**src/rtl/shift_sched_pkg.sv**
```systemverilog
// shift_sched_pkg: shared FSM states, stage command encoding and default per-cycle shift limit
package shift_sched_pkg;
  typedef enum logic [1:0] {IDLE, LOAD, SHIFT, DONE} state_t;
  typedef enum logic [1:0] {
    CMD_HOLD  = 2'b00,
    CMD_LEFT  = 2'b01,
    CMD_RIGHT = 2'b10,
    CMD_LOAD  = 2'b11
  } cmd_t;
  localparam int STEP_MAX_DEF = 7;
endpackage

```
**src/rtl/shift_stage.sv**
```systemverilog
// shift_stage: 8-bit registered shifter/rotator driven by a 2-bit command and 3-bit step
module shift_stage
  import shift_sched_pkg::*;
(
  input  logic       clk,
  input  logic       rst_n,
  input  cmd_t       cmd,
  input  logic [2:0] step,
  input  logic       rot,
  input  logic [7:0] d,
  output logic [7:0] q
);
  logic [7:0] stage_q, stage_d;
  logic [15:0] dbl_l, dbl_r;
  always_comb begin
    dbl_l = {stage_q, stage_q} << step;
    dbl_r = {stage_q, stage_q} >> step;
    stage_d = cmd == CMD_LOAD  ? d
            : cmd == CMD_LEFT  ? (rot ? dbl_l[15:8] : stage_q << step)
            : cmd == CMD_RIGHT ? (rot ? dbl_r[7:0]  : stage_q >> step)
            : stage_q;
  end
  always_ff @(posedge clk or negedge rst_n)
    if (!rst_n) stage_q <= '0;
    else stage_q <= stage_d;
  assign q = stage_q;
endmodule

```
**src/rtl/shift_sched.sv**
```systemverilog
// shift_sched: two-requester round-robin multi-cycle shifter; SHIFT_SCHED_ROTATE_EN enables rotate
module shift_sched
  import shift_sched_pkg::*;
#(
  parameter int AMT_W    = 4,
  parameter int STEP_MAX = STEP_MAX_DEF
) (
  input  logic             clk,
  input  logic             rst_n,
  input  logic             req0,
  input  logic             req1,
  input  logic             dir0,
  input  logic             dir1,
  input  logic             rot0,
  input  logic             rot1,
  input  logic [AMT_W-1:0] amt0,
  input  logic [AMT_W-1:0] amt1,
  input  logic [7:0]       din0,
  input  logic [7:0]       din1,
  output logic [1:0]       gnt,
  output logic [1:0]       done,
  output logic [7:0]       dout,
  output logic             busy
);
  state_t state_q, state_d;
  logic last_q, last_d, owner_q, owner_d, dir_q, dir_d, rot_q, rot_d;
  logic [AMT_W-1:0] amt_q, amt_d, rem_q, rem_d;
  logic [7:0] din_q, din_d, dout_q, dout_d, stage;
  cmd_t cmd;
  logic [2:0] step;
  logic win, sel_rot;
  assign win = (req0 & req1) ? ~last_q : req1;
`ifdef SHIFT_SCHED_ROTATE_EN
  assign sel_rot = win ? rot1 : rot0;
`else
  assign sel_rot = 1'b0 & (win ? rot1 : rot0);
`endif
  always_comb begin
    state_d = state_q;
    last_d  = last_q;
    owner_d = owner_q;
    dir_d   = dir_q;
    rot_d   = rot_q;
    amt_d   = amt_q;
    din_d   = din_q;
    rem_d   = rem_q;
    dout_d  = dout_q;
    cmd     = CMD_HOLD;
    step    = (int'(rem_q) < STEP_MAX) ? rem_q[2:0] : 3'(STEP_MAX);
    case (state_q)
      IDLE: if (req0 | req1) begin
        state_d = LOAD;
        last_d  = win;
        owner_d = win;
        dir_d   = win ? dir1 : dir0;
        rot_d   = sel_rot;
        amt_d   = win ? amt1 : amt0;
        din_d   = win ? din1 : din0;
      end
      LOAD: begin
        cmd     = CMD_LOAD;
        rem_d   = amt_q;
        state_d = amt_q != '0 ? SHIFT : DONE;
      end
      SHIFT: begin
        cmd     = dir_q ? CMD_RIGHT : CMD_LEFT;
        rem_d   = rem_q - AMT_W'(step);
        state_d = rem_q == AMT_W'(step) ? DONE : SHIFT;
      end
      default: begin
        dout_d  = stage;
        state_d = IDLE;
      end
    endcase
  end
  always_ff @(posedge clk or negedge rst_n)
    if (!rst_n) begin
      state_q <= IDLE;
      last_q  <= 1'b1;
      owner_q <= 1'b0;
      dir_q   <= 1'b0;
      rot_q   <= 1'b0;
      amt_q   <= '0;
      din_q   <= '0;
      rem_q   <= '0;
      dout_q  <= '0;
    end else begin
      state_q <= state_d;
      last_q  <= last_d;
      owner_q <= owner_d;
      dir_q   <= dir_d;
      rot_q   <= rot_d;
      amt_q   <= amt_d;
      din_q   <= din_d;
      rem_q   <= rem_d;
      dout_q  <= dout_d;
    end
  shift_stage u_stage (
    .clk   (clk),
    .rst_n (rst_n),
    .cmd   (cmd),
    .step  (step),
    .rot   (rot_q),
    .d     (din_q),
    .q     (stage)
  );
  assign gnt  = state_q == LOAD ? (owner_q ? 2'b10 : 2'b01) : 2'b00;
  assign done = state_q == DONE ? (owner_q ? 2'b10 : 2'b01) : 2'b00;
  assign busy = state_q != IDLE;
  assign dout = state_q == DONE ? stage : dout_q;
endmodule

```
**config.mk**
```make
export PLATFORM = asap7
export DESIGN_NAME = shift_sched
export DESIGN_NICKNAME = d
export VERILOG_FILES = /design/src/rtl/shift_sched_pkg.sv /design/src/rtl/shift_stage.sv /design/src/rtl/shift_sched.sv
export SDC_FILE = /design/constraint.sdc
export NUM_CORES = 1
export LEC_CHECK = 0
export BUFFER_PORTS_ARGS = -buffer_cell BUFx2_ASAP7_75t_R
export CAP_MARGIN = 40
export CORE_UTILIZATION = 55
export CORNER = TC
export CTS_BUF_LIST = BUFx2_ASAP7_75t_R BUFx4_ASAP7_75t_R BUFx8_ASAP7_75t_R
export CTS_CLUSTER_DIAMETER = 40
export DETAILED_ROUTE_END_ITERATION = 6
export MAX_ROUTING_LAYER = M5
export PLACE_DENSITY = 0.79
export RECOVER_POWER = 50
export SLEW_MARGIN = 20
export SYNTH_ARGS = -nofsm -noshare
export SYNTH_HDL_FRONTEND = slang
export SYNTH_SLANG_ARGS = --single-unit
```
**constraint.sdc**
```tcl
# times in ps, capacitances in fF
create_clock -name clk -period 410 [get_ports clk]
set_input_delay 0 -clock clk [delete_from_list [all_inputs] [get_ports clk]]
set_output_delay 0 -clock clk [all_outputs]
set_load 0.5 [all_outputs]
```
==> results of run 1 <==
-- cells by family after synthesis --
family	share of synthesized area, %
flops	35.9
buf+inv	9.68
compound gates	31.7
xor+xnor	0.411
other cells	0.112
simple gates	22.2
-- per-layer routing --
metal  up-vias  share of wire, %
M7           -                 0
M6           0                 0
M5           0               2.5
M4          23                11
M3         260                52
M2        1817                34
M1        1282                 -
-- synthesized netlist by cell type (2+ instances only) --
cell	count
NAND2x1	42
BUFx3	2
INVx1	36
AO221x1	2
AND2x2	10
AO21x1	21
DFFASRHQNx1	37
AO22x1	3
BUFx6f	5
OAI21x1	6
AND4x2	2
AND4x1	4
OA21x2	20
AND3x1	17
AOI211x1	2
NOR2x1	5
BUFx8	3
AOI21x1	16
OR5x1	3
OR3x1	6
BUFx2	9
AOI22x1	2
OA211x2	21
OR2x2	4
AO32x1	12
-- power groups by stage --
stage / combinational [mW] / clock, mW / sequential (mW)
finish: 0.580 / 0.0546 / 0.263
global route: 0.603 / 0.0578 / 0.266
CTS: 0.573 / 0.0543 / 0.262
detailed placement: 0.530 / 0 / 0.266
global placement: 0.524 / 0 / 0.264
floorplan: 0.497 / 0 / 0.237
-- worst paths after layout --
path | start | to | cells after the start
max | rem_q[0] | u_stage.q[0] | 6
max reg2reg | rem_q[0] | u_stage.q[0] | 6
min reg2reg | dout_q[5] | dout_q[5] | 1
max in group asynchronous | rst_n | rem_q[3] | 6
min in group asynchronous | rst_n | last_q | 6
min | req1 | state_q[0] | 4
-- area by class of cell --
cell class,instances,share of cell area (%)
clock inverters,1,0.179
repair buffers,109,16.5
tie cells,37,3.32
inverters,36,3.23
multi-input cells,205,43.4
flip-flops and latches,37,28.8
well taps,60,3.59
clock buffers,7,1.05
-- state kept, by name, indices dropped and copies added, names as in the netlist --
name	cells
dout_q	8
u_stage.q	8
rem_q	4
owner_q	1
dir_q	1
state_q	2
amt_q	4
din_q	8
last_q	1
-- stage by stage --
stage | hold WS [ps] | utilization (%) | cell area (sq um) | setup slack [ps] | total power, mW
after floorplan | -26.7 | - | 40.6 | 143 | 0.734
after global placement | 34.0 | 64.6 | 43.8 | 95.1 | 0.788
after detailed placement | 34.8 | 64.6 | 43.8 | 92.9 | 0.796
after CTS | 5.34 | 72.0 | 48.8 | 88.9 | 0.889
after global routing | 3.49 | 72.0 | 48.8 | 80.0 | 0.927
final | 5.25 | 72.0 | 48.8 | 84.3 | 0.897
-- repair_timing --
item,4_1_cts,5_1_grt
setup buffers,0,0
hold buffers,60,0
hold endpoints to repair,51,0
-- worst reg2reg max path, stage delays in order, from the launching register on --
cell and delay, ps:
DFFASRHQNx1 106, BUFx3 52, OR2x2 37, AO21x1 27, AND3x1 19, OR5x1 43, OA211x2 39
==> results.sh, run 1 <==
export IMPL_status="complete, no violations"
export IMPL_synth_top_area_share_pct=35.9
export IMPL_layout_commonest_cell="BUFx2"
export IMPL_p_per_area_mw_per_mm2=18400
export IMPL_cts_sinks=37
export IMPL_drc=0
export IMPL_max_slew_margin_pct=50.2
export IMPL_setup_viol=0
export IMPL_num_rows=30
export IMPL_clkPwrFrac_pct=6.1
export IMPL_antenna_cells=0
export IMPL_grt_max_degree=37
export IMPL_multi_input_area_sq_um=21.2
export IMPL_use_m3_pct=22.0
export IMPL_syn_area_sq_um=39.0
export IMPL_async_flop_share_pct=100
export IMPL_cts_root_buf="BUFx2"
export IMPL_cts_resized=0
export IMPL_rsz0062_at_grt="no"
export IMPL_io_pins=45
export IMPL_yosysWarnings=1
export IMPL_wl_m4_um=102
export IMPL_place_congestion=0.685
export IMPL_use_m4_pct=2.66
export IMPL_globalRoute_totalOverflow=0
export IMPL_worst_pin_slew_ps=159
export IMPL_wl_m2_um=303
export IMPL_via_count=3382
export IMPL_finalCritPeriodShare_pct=79.4
export IMPL_final_min_clock_period_ps=326
export IMPL_die_area_sq_um=109
export IMPL_synth_cells=299
export IMPL_path_delay_family="flip-flops"
export IMPL_p_sw_mw=0.389
export IMPL_antenna_left=0
export IMPL_cts_buffer_depth=2
export IMPL_layout_common_cells="BUFx2 (110), NAND2x1 (42), DFFASRHQNx1 (37), TIEHIx1 (37), INVx1 (36)"
export IMPL_power_frac_seq_pct=29.3
export IMPL_cp_slowest_stage_delay_ps=106
export IMPL_critPathRequiredTime_ps=460
export IMPL_drtIter0Drc=79
export IMPL_fp_dieH_um=10.4
export IMPL_start_kind="flip-flop"
export IMPL_p_int_mw=0.508
export IMPL_grtUsagem2_pct=22.6
export IMPL_firstDrtPassIters=4
export IMPL_cts_reportedPaths_clkPinSlew_ps=36
export IMPL_hold_violations=0
export IMPL_seqCellArea_sq_um=14.0
export IMPL_drive_above_1_share_pct=41.4
export IMPL_syn_area_per_cell_sq_um=0.131
export IMPL_path_cells="BUFx3 -> OR2x2 -> AO21x1 -> AND3x1 -> OR5x1 -> OA211x2"
export IMPL_dp_cells=424
export IMPL_track_usage_pct=13.4
export IMPL_nets=463
export IMPL_yosys_top_cells_area="DFFASRHQNx1 (36%), NAND2x1 (9.4%), OA211x2 (6.3%)"
export IMPL_clock_latency_ps=54
export IMPL_tritoncts="built"
export IMPL_slew_viol_final=0
export IMPL_wire_per_inst_um=1.82
export IMPL_yosysSeqAreaShare_pct=35.9
export IMPL_initial_core_util_pct=57.6
export IMPL_fin_cells=492
export IMPL_grt_pass1_wl_um=1460
export IMPL_critical_path_buf_inv_count=1
export IMPL_cpMaxStageDelayCell="DFFASRHQNx1"
export IMPL_final_setup_skew_ps=5.19
export IMPL_cts_buffers=5
export IMPL_coreArea_sq_um=67.8
export IMPL_wl_m3_um=467
export IMPL_final_setup_tns_ps=0
export IMPL_dpl_hpwl_um=612
export IMPL_crit_type="reg2reg"
export IMPL_synthFlopType="DFFASRHQNx1"
export IMPL_io_buffers=42
export IMPL_maxCapViolations=0
export IMPL_leakagePower_nw=33.4
export IMPL_cp_max_fo=14
export IMPL_vdd_drop_max_mv=4.33
export IMPL_wirelength_um=896
export IMPL_ys_types=34
export IMPL_nFillCells=348
export IMPL_hold_path_class="in2reg"
export IMPL_crit_arrival_ps=376
export IMPL_viasPerCell=6.87
export IMPL_combPwrFrac_pct=64.7
export IMPL_swShare_pct=43.3
export IMPL_synth_largest_area_cell="DFFASRHQNx1"
export IMPL_cp_end_kind="flip-flop"
export IMPL_yosys_register_bits=37
export IMPL_worst_r2r_setup_slack_ps=84
export IMPL_synthToLayoutAreaGrowth_pct=25.0
export IMPL_grt_pass1_vias=3071
export IMPL_max_freq_ghz=3.07
export IMPL_grt_busiest_layer="M2"
export IMPL_die_x_um=10.4
export IMPL_h_tree_depth=2
Note: power is estimated with default switching activity, not from simulation.
==> run 2: changes to the inputs <==
ABC_AREA = 1   (was default)
CORE_UTILIZATION = 54   (was 55)
PLACE_DENSITY = 0.8   (was 0.79)
clock period = 270 ps   (was 410 ps; I/O delays follow)
==> run 2 against run 1 <==
Compared with the run above:
- sequential cell count unchanged
- register-to-register slack got worse by 81 ps
- cell count increased by 4.9%
- sequential share of layout area decreased by 1.4 points
- clock-buffer cell count decreased by 1
- via count decreased by 5.1%
- wire length decreased by 5.5%
- power increased by 57%
- sequential power increased by 30%
- combinational power increased by 71%
- global-route usage decreased by 1.2 points
- final area increased by 5.2%
- critical endpoint is now state_q[0]
- highest routed layer unchanged
==> results.sh, run 2 <==
export IMPL_yosys_top_cells_area="DFFASRHQNx1 (36%), AO21x1 (10%), AOI21x1 (8.0%)"
export IMPL_max_slew_margin_pct=68.7
export IMPL_p_int_mw=0.750
export IMPL_final_min_clock_period_ps=267
export IMPL_h_tree_depth=2
export IMPL_die_x_um=10.5
export IMPL_wire_per_inst_um=1.64
export IMPL_reg2reg_depth=7
export IMPL_nets=486
export IMPL_worstHoldPathCells=5
export IMPL_hold_path_class="in2reg"
export IMPL_grt_pass1_wl_um=1340
export IMPL_start_kind="flip-flop"
export IMPL_track_usage_pct=12.3
export IMPL_hold_violations=0
export IMPL_initial_core_util_pct=55.4
export IMPL_tritoncts="built"
export IMPL_p_sw_mw=0.663
export IMPL_max_freq_ghz=3.75
export IMPL_worst_r2r_setup_slack_ps=3
export IMPL_place_congestion=0.684
export IMPL_layout_commonest_cell="BUFx2"
export IMPL_viasPerCell=6.22
export IMPL_reg2reg_to="state_q[0]"
export IMPL_clkPwrFrac_pct=5.6
export IMPL_hold_end="state_q[0]"
export IMPL_synthAdderAreaFrac_pct=0
export IMPL_cts_sinks=37
export IMPL_ys_types=30
export IMPL_maxCapViolations=0
export IMPL_coreArea_sq_um=71.0
export IMPL_layout_common_cells="BUFx2 (91), AO21x1 (45), INVx1 (43)"
export IMPL_cts_root_buf="BUFx2"
export IMPL_dpl_hpwl_um=631
export IMPL_synth_compound_area_share_pct=33.7
export IMPL_hold_start="req0"
export IMPL_clock_latency_ps=53
export IMPL_cts_buffer_depth=2
export IMPL_r2r_start="state_q[0]"
export IMPL_swShare_pct=46.9
export IMPL_firstDrtPassIters=3
export IMPL_crit_arrival_ps=309
export IMPL_drive_above_1_share_pct=37.9
export IMPL_fp_dieH_um=10.5
export IMPL_grt_pass1_vias=3091
export IMPL_synth_top_area_share_pct=35.7
export IMPL_ys_top_cells_by_count="AO21x1 (45), INVx1 (43), DFFASRHQNx1 (37)"
export IMPL_io_pins=45
export IMPL_cpMaxStageDelayCell="DFFASRHQNx1"
export IMPL_async_flop_share_pct=100
export IMPL_syn_area_sq_um=39.3
export IMPL_cp_end_kind="flip-flop"
export IMPL_wirelength_um=847
export IMPL_status="complete, no violations"
export IMPL_synth_largest_area_cell="DFFASRHQNx1"
export IMPL_drc=0
export IMPL_critPathRequiredTime_ps=312
export IMPL_num_rows=31
export IMPL_globalRoute_totalOverflow=0
export IMPL_cts_buffers=5
export IMPL_synthFlopType="DFFASRHQNx1"
export IMPL_synth_comb_area_leader="compound AO/OA/AOI/OAI gates"
export IMPL_antenna_cells=0
export IMPL_cp_slowest_stage_delay_ps=78
export IMPL_final_cell_area_sq_um=51.3
export IMPL_final_setup_skew_ps=5.15
export IMPL_die_area_sq_um=111
export IMPL_yosys_area_share_simple_pct=20.7
export IMPL_power_frac_seq_pct=24.3
export IMPL_finalCritPeriodShare_pct=98.9
export IMPL_path_cells="BUFx3 -> NOR2x2 -> BUFx6f -> INVx1 -> OR5x1 -> AOI22x1 -> BUFx2"
export IMPL_utilization_pct=72.3
export IMPL_synth_cells=307
export IMPL_synthXorXnorAreaFrac_pct=0
export IMPL_rsz0062_at_grt="yes"
export IMPL_yosysWarnings=1
export IMPL_via_count=3209
export IMPL_synthToLayoutAreaGrowth_pct=30.5
export IMPL_yosysSeqAreaShare_pct=35.7
export IMPL_setup_viol=0
export IMPL_crit_type="reg2reg"
export IMPL_placed_area_sq_um=46.5
export IMPL_drtIter0Drc=57
export IMPL_critical_path_buf_inv_count=4
export IMPL_yosys_register_bits=37
export IMPL_p_per_area_mw_per_mm2=27500
export IMPL_path_delay_family="buffers and inverters"
export IMPL_cts_reportedPaths_clkPinSlew_ps=35
export IMPL_worst_pin_slew_ps=100
export IMPL_antenna_left=0
export IMPL_grt_max_degree=23
export IMPL_cp_max_fo=15
export IMPL_slew_viol_final=0
export IMPL_leakagePower_nw=36.6
export IMPL_combPwrFrac_pct=70.1
export IMPL_syn_area_per_cell_sq_um=0.128
export IMPL_io_buffers=42
export IMPL_synthMostInstantiatedCell="AO21x1"
export IMPL_vdd_drop_max_mv=7.40
[run 2: changes by cell type after synthesis, sizes merged, moves of 12 or more]
cell,delta
AO21,+26
AO32,-12
INV,+13
NOR2,+14
OA211,-21
OAI21,+17
[run 2: power groups by stage]
stage / registers (mW) / logic [mW] / clock network [mW]
after global routing: 0.347 / 1.03 / 0.0847
after CTS: 0.348 / 0.954 / 0.0787
after floorplan: 0.347 / 0.766 / 0
final: 0.343 / 0.991 / 0.0792
after global placement: 0.351 / 0.915 / 0
after detailed placement: 0.353 / 0.924 / 0
[run 2: per-stage QoR]
stage	setup WS [ps]	setup TNS [ps]	hold slack [ps]	std cells	power, mW
floorplan	6.95	0	-26.7	343	1.11
global placement	10.1	0	17.1	455	1.27
detailed placement	3.44	0	17.4	455	1.28
CTS	2.91	0	2.67	509	1.38
global route	-1.22	-4.03	3.54	516	1.46
finish	3.02	0	6.79	516	1.41
[run 2: cell families (layout without fill, tap and decap cells)]
family                 Yosys count  in the layout
AO/OA/AOI/OAI                  127            127
AND/OR/NAND/NOR                 79             79
buffers and inverters           63            174
flip-flops                      37             37
other                            1             37
[run 2: layout make-up]
cell class | instances | area, sq um
multi-input combinational | 206 | 21.4
fill | 355 | 19.6
sequential | 37 | 14.0
timing repair buffer | 117 | 9.46
inverter | 49 | 2.35
tap | 62 | 1.81
tie | 37 | 1.62
clock buffer | 6 | 0.437
clock inverter | 1 | 0.102
timing repair inverter | 1 | 0.0729
[run 2: how the worst max path moves through the flow]
stage               start      endpoint  cells after the start  slack (ps)
2_1_floorplan  state_q[0]  u_stage.q[6]                      7           7
3_5_place_dp     rem_q[3]  u_stage.q[4]                      8           3
5_1_grt        state_q[1]      amt_q[3]                     10          -1
4_1_cts        state_q[1]       dout[4]                      7           3
3_3_place_gp     rem_q[3]  u_stage.q[4]                      8          10
6_report       state_q[0]    state_q[0]                      7           3
[run 2: tightest hold or removal path, stage by stage]
cell	delay, ps
BUFx2	16
NOR2x1	15
BUFx2	21
AOI22x1	9
BUFx2	18
[run 2: timing repair]
item | CTS | global route
endpoints found under the hold margin | 36 | 8
setup buffers | 0 | 4
resized for setup | 0 | 9
hold buffers | 47 | 8
endpoints found under the setup margin | 0 | 21
[run 2: routing by layer]
| layer | vias to the layer above | track usage [%] | share of wire, % | routed length, um |
|---|---|---|---|---|
| M1 | 1267 | - | - | - |
| M2 | 1731 | 18.5 | 34 | 285 |
| M3 | 192 | 21.4 | 54 | 455 |
| M4 | 19 | 2.72 | 9.7 | 82 |
| M5 | 0 | 2.64 | 2.7 | 23 |
| M6 | 0 | - | 0 | 0 |
| M7 | - | - | 0 | 0 |
==> run 3: changes to the inputs <==
PLACE_DENSITY = 0.83   (was 0.8)
==> run 3 against run 2 <==
Compared with the run above:
- global-route usage rose by 0.32 points
- non-clock buffer count fell by 3
- final area fell by 0.51%
- clock power rose by 6.1%
- cell count fell by 0.39%
- maximum frequency rose by 1.4%
- hold slack got worse by 0.96 ps
- critical path depth rose by 2
- wire length fell by 1.7%
==> results.sh, run 3 (synthesis results as in run 2) <==
export IMPL_status="complete, no violations"
export IMPL_antenna_left=0
export IMPL_p_int_mw=0.743
export IMPL_globalRoute_totalOverflow=0
export IMPL_r2r_start="state_q[0]"
export IMPL_cts_root_buf="BUFx2"
export IMPL_die_area_sq_um=111
export IMPL_place_congestion=0.688
export IMPL_clock_latency_ps=54
export IMPL_cts_buffers=5
export IMPL_wirelength_um=833
export IMPL_final_min_clock_period_ps=263
export IMPL_track_usage_pct=12.6
export IMPL_p_sw_mw=0.660
export IMPL_swShare_pct=47.0
export IMPL_nets=483
export IMPL_final_setup_skew_ps=4.88
export IMPL_p_per_area_mw_per_mm2=27500
export IMPL_via_count=3161
export IMPL_finalCritPeriodShare_pct=97.5
export IMPL_io_pins=45
export IMPL_reg2reg_to="din_q[4]"
export IMPL_max_freq_ghz=3.80
export IMPL_tritoncts="built"
export IMPL_layout_commonest_cell="BUFx2"
export IMPL_synthToLayoutAreaGrowth_pct=29.8
export IMPL_critPathRequiredTime_ps=313
export IMPL_cts_reportedPaths_clkPinSlew_ps=38
export IMPL_hold_violations=0
export IMPL_crit_arrival_ps=306
export IMPL_grt_max_degree=21
export IMPL_crit_type="reg2reg"
export IMPL_utilization_pct=72.0
export IMPL_drive_above_1_share_pct=37.4
export IMPL_grt_pass1_wl_um=1390
export IMPL_io_buffers=42
export IMPL_initial_core_util_pct=55.4
export IMPL_setup_viol=0
export IMPL_crit_end="din_q[4]"
export IMPL_num_rows=31
export IMPL_final_cell_area_sq_um=51.1
export IMPL_dpl_hpwl_um=633
export IMPL_reg2reg_depth=9
export IMPL_p_total_mw=1.40
export IMPL_start_kind="flip-flop"
export IMPL_fp_dieH_um=10.5
export IMPL_max_slew_margin_pct=72.7
export IMPL_coreArea_sq_um=71.0
export IMPL_die_x_um=10.5
export IMPL_cts_sinks=37
export IMPL_cts_buffer_depth=2
export IMPL_maxCapViolations=0
export IMPL_cp_max_fo=8
export IMPL_firstDrtPassIters=3
export IMPL_layout_common_cells="BUFx2 (96), AO21x1 (45), INVx1 (43)"
export IMPL_antenna_cells=0
export IMPL_power_frac_seq_pct=24.3
export IMPL_grt_pass1_vias=3094
export IMPL_wire_per_inst_um=1.62
export IMPL_drc=0
export IMPL_combPwrFrac_pct=69.7
export IMPL_viasPerCell=6.15
export IMPL_hold_path_class="in2reg"
export IMPL_leakagePower_nw=36.0
export IMPL_slew_viol_final=0
export IMPL_clkPwrFrac_pct=6.0
export IMPL_vdd_drop_max_mv=6.60
export IMPL_cp_end_kind="flip-flop"
export IMPL_placed_area_sq_um=46.1
export IMPL_h_tree_depth=2
export IMPL_drtIter0Drc=41
export IMPL_hold_slack_ps=5.82
export IMPL_crit_path_start="state_q[0]"
export IMPL_worst_pin_slew_ps=87.2
export IMPL_worst_r2r_setup_slack_ps=7
[run 3: worst min path at each step]
stage | start | end | slack, ps | cells after the start
2_1_floorplan | rst_n | last_q | -27 | 0
3_3_place_gp | rst_n | dout_q[4] | 14 | 1
5_1_grt | req0 | state_q[0] | 5 | 5
6_report | req0 | state_q[0] | 6 | 5
4_1_cts | req0 | owner_q | 4 | 5
3_5_place_dp | rst_n | dout_q[4] | 14 | 1
[run 3: worst max-delay path, stage by stage (launching register included)]
cell,delay [ps]
DFFASRHQNx1,78
BUFx3,33
AND2x4,25
INVx5,9
NOR2x2,14
INVx4,17
AO21x1,18
AO21x1,17
BUFx2,18
OA21x2,21
[run 3: stage by stage]
stage / setup WS [ps] / std cells / setup TNS [ps]
after floorplan: 6.95 / 343 / 0
after global placement: 10.5 / 452 / 0
after detailed placement: 3.80 / 452 / 0
after CTS: 4.08 / 509 / 0
after global routing: -1.73 / 514 / -1.73
final: 6.74 / 514 / 0
[run 3: per-layer routing]
metal	routed length (um)	global-route usage [%]	up-vias	share of wire, %
M1	-	-	1262	-
M2	288	20.6	1704	35
M3	443	21.1	172	53
M4	75	2.46	23	9.0
M7	0	-	-	0
M6	0	-	0	0
M5	25	2.49	0	3.0
[run 3: cell type report]
type                    instances  area (sq um)
clock buffers                   6         0.437
flip-flops and latches         37          14.0
repair buffers                114          9.19
inverters                      49          2.36
tie cells                      37          1.62
fillers                       349          19.9
clock inverters                 2         0.175
repair inverters                1        0.0583
multi-input cells             206          21.4
well taps                      62          1.81
[run 3: repair_timing]
item                                    4_1_cts  5_1_grt
resized for setup                             1        1
setup buffers                                 2        4
pin swaps                                     0        4
hold endpoints to repair                     31        0
cloned                                        0        1
endpoints found under the setup margin        9       12
hold buffers                                 47        0
[run 3: power groups by stage]
stage / Clock, mW / Sequential (mW) / Combinational (mW)
after floorplan: 0 / 0.347 / 0.766
after global placement: 0 / 0.348 / 0.900
after detailed placement: 0 / 0.350 / 0.911
after CTS: 0.0838 / 0.341 / 0.944
after global routing: 0.0884 / 0.346 / 1.02
final: 0.0840 / 0.341 / 0.978
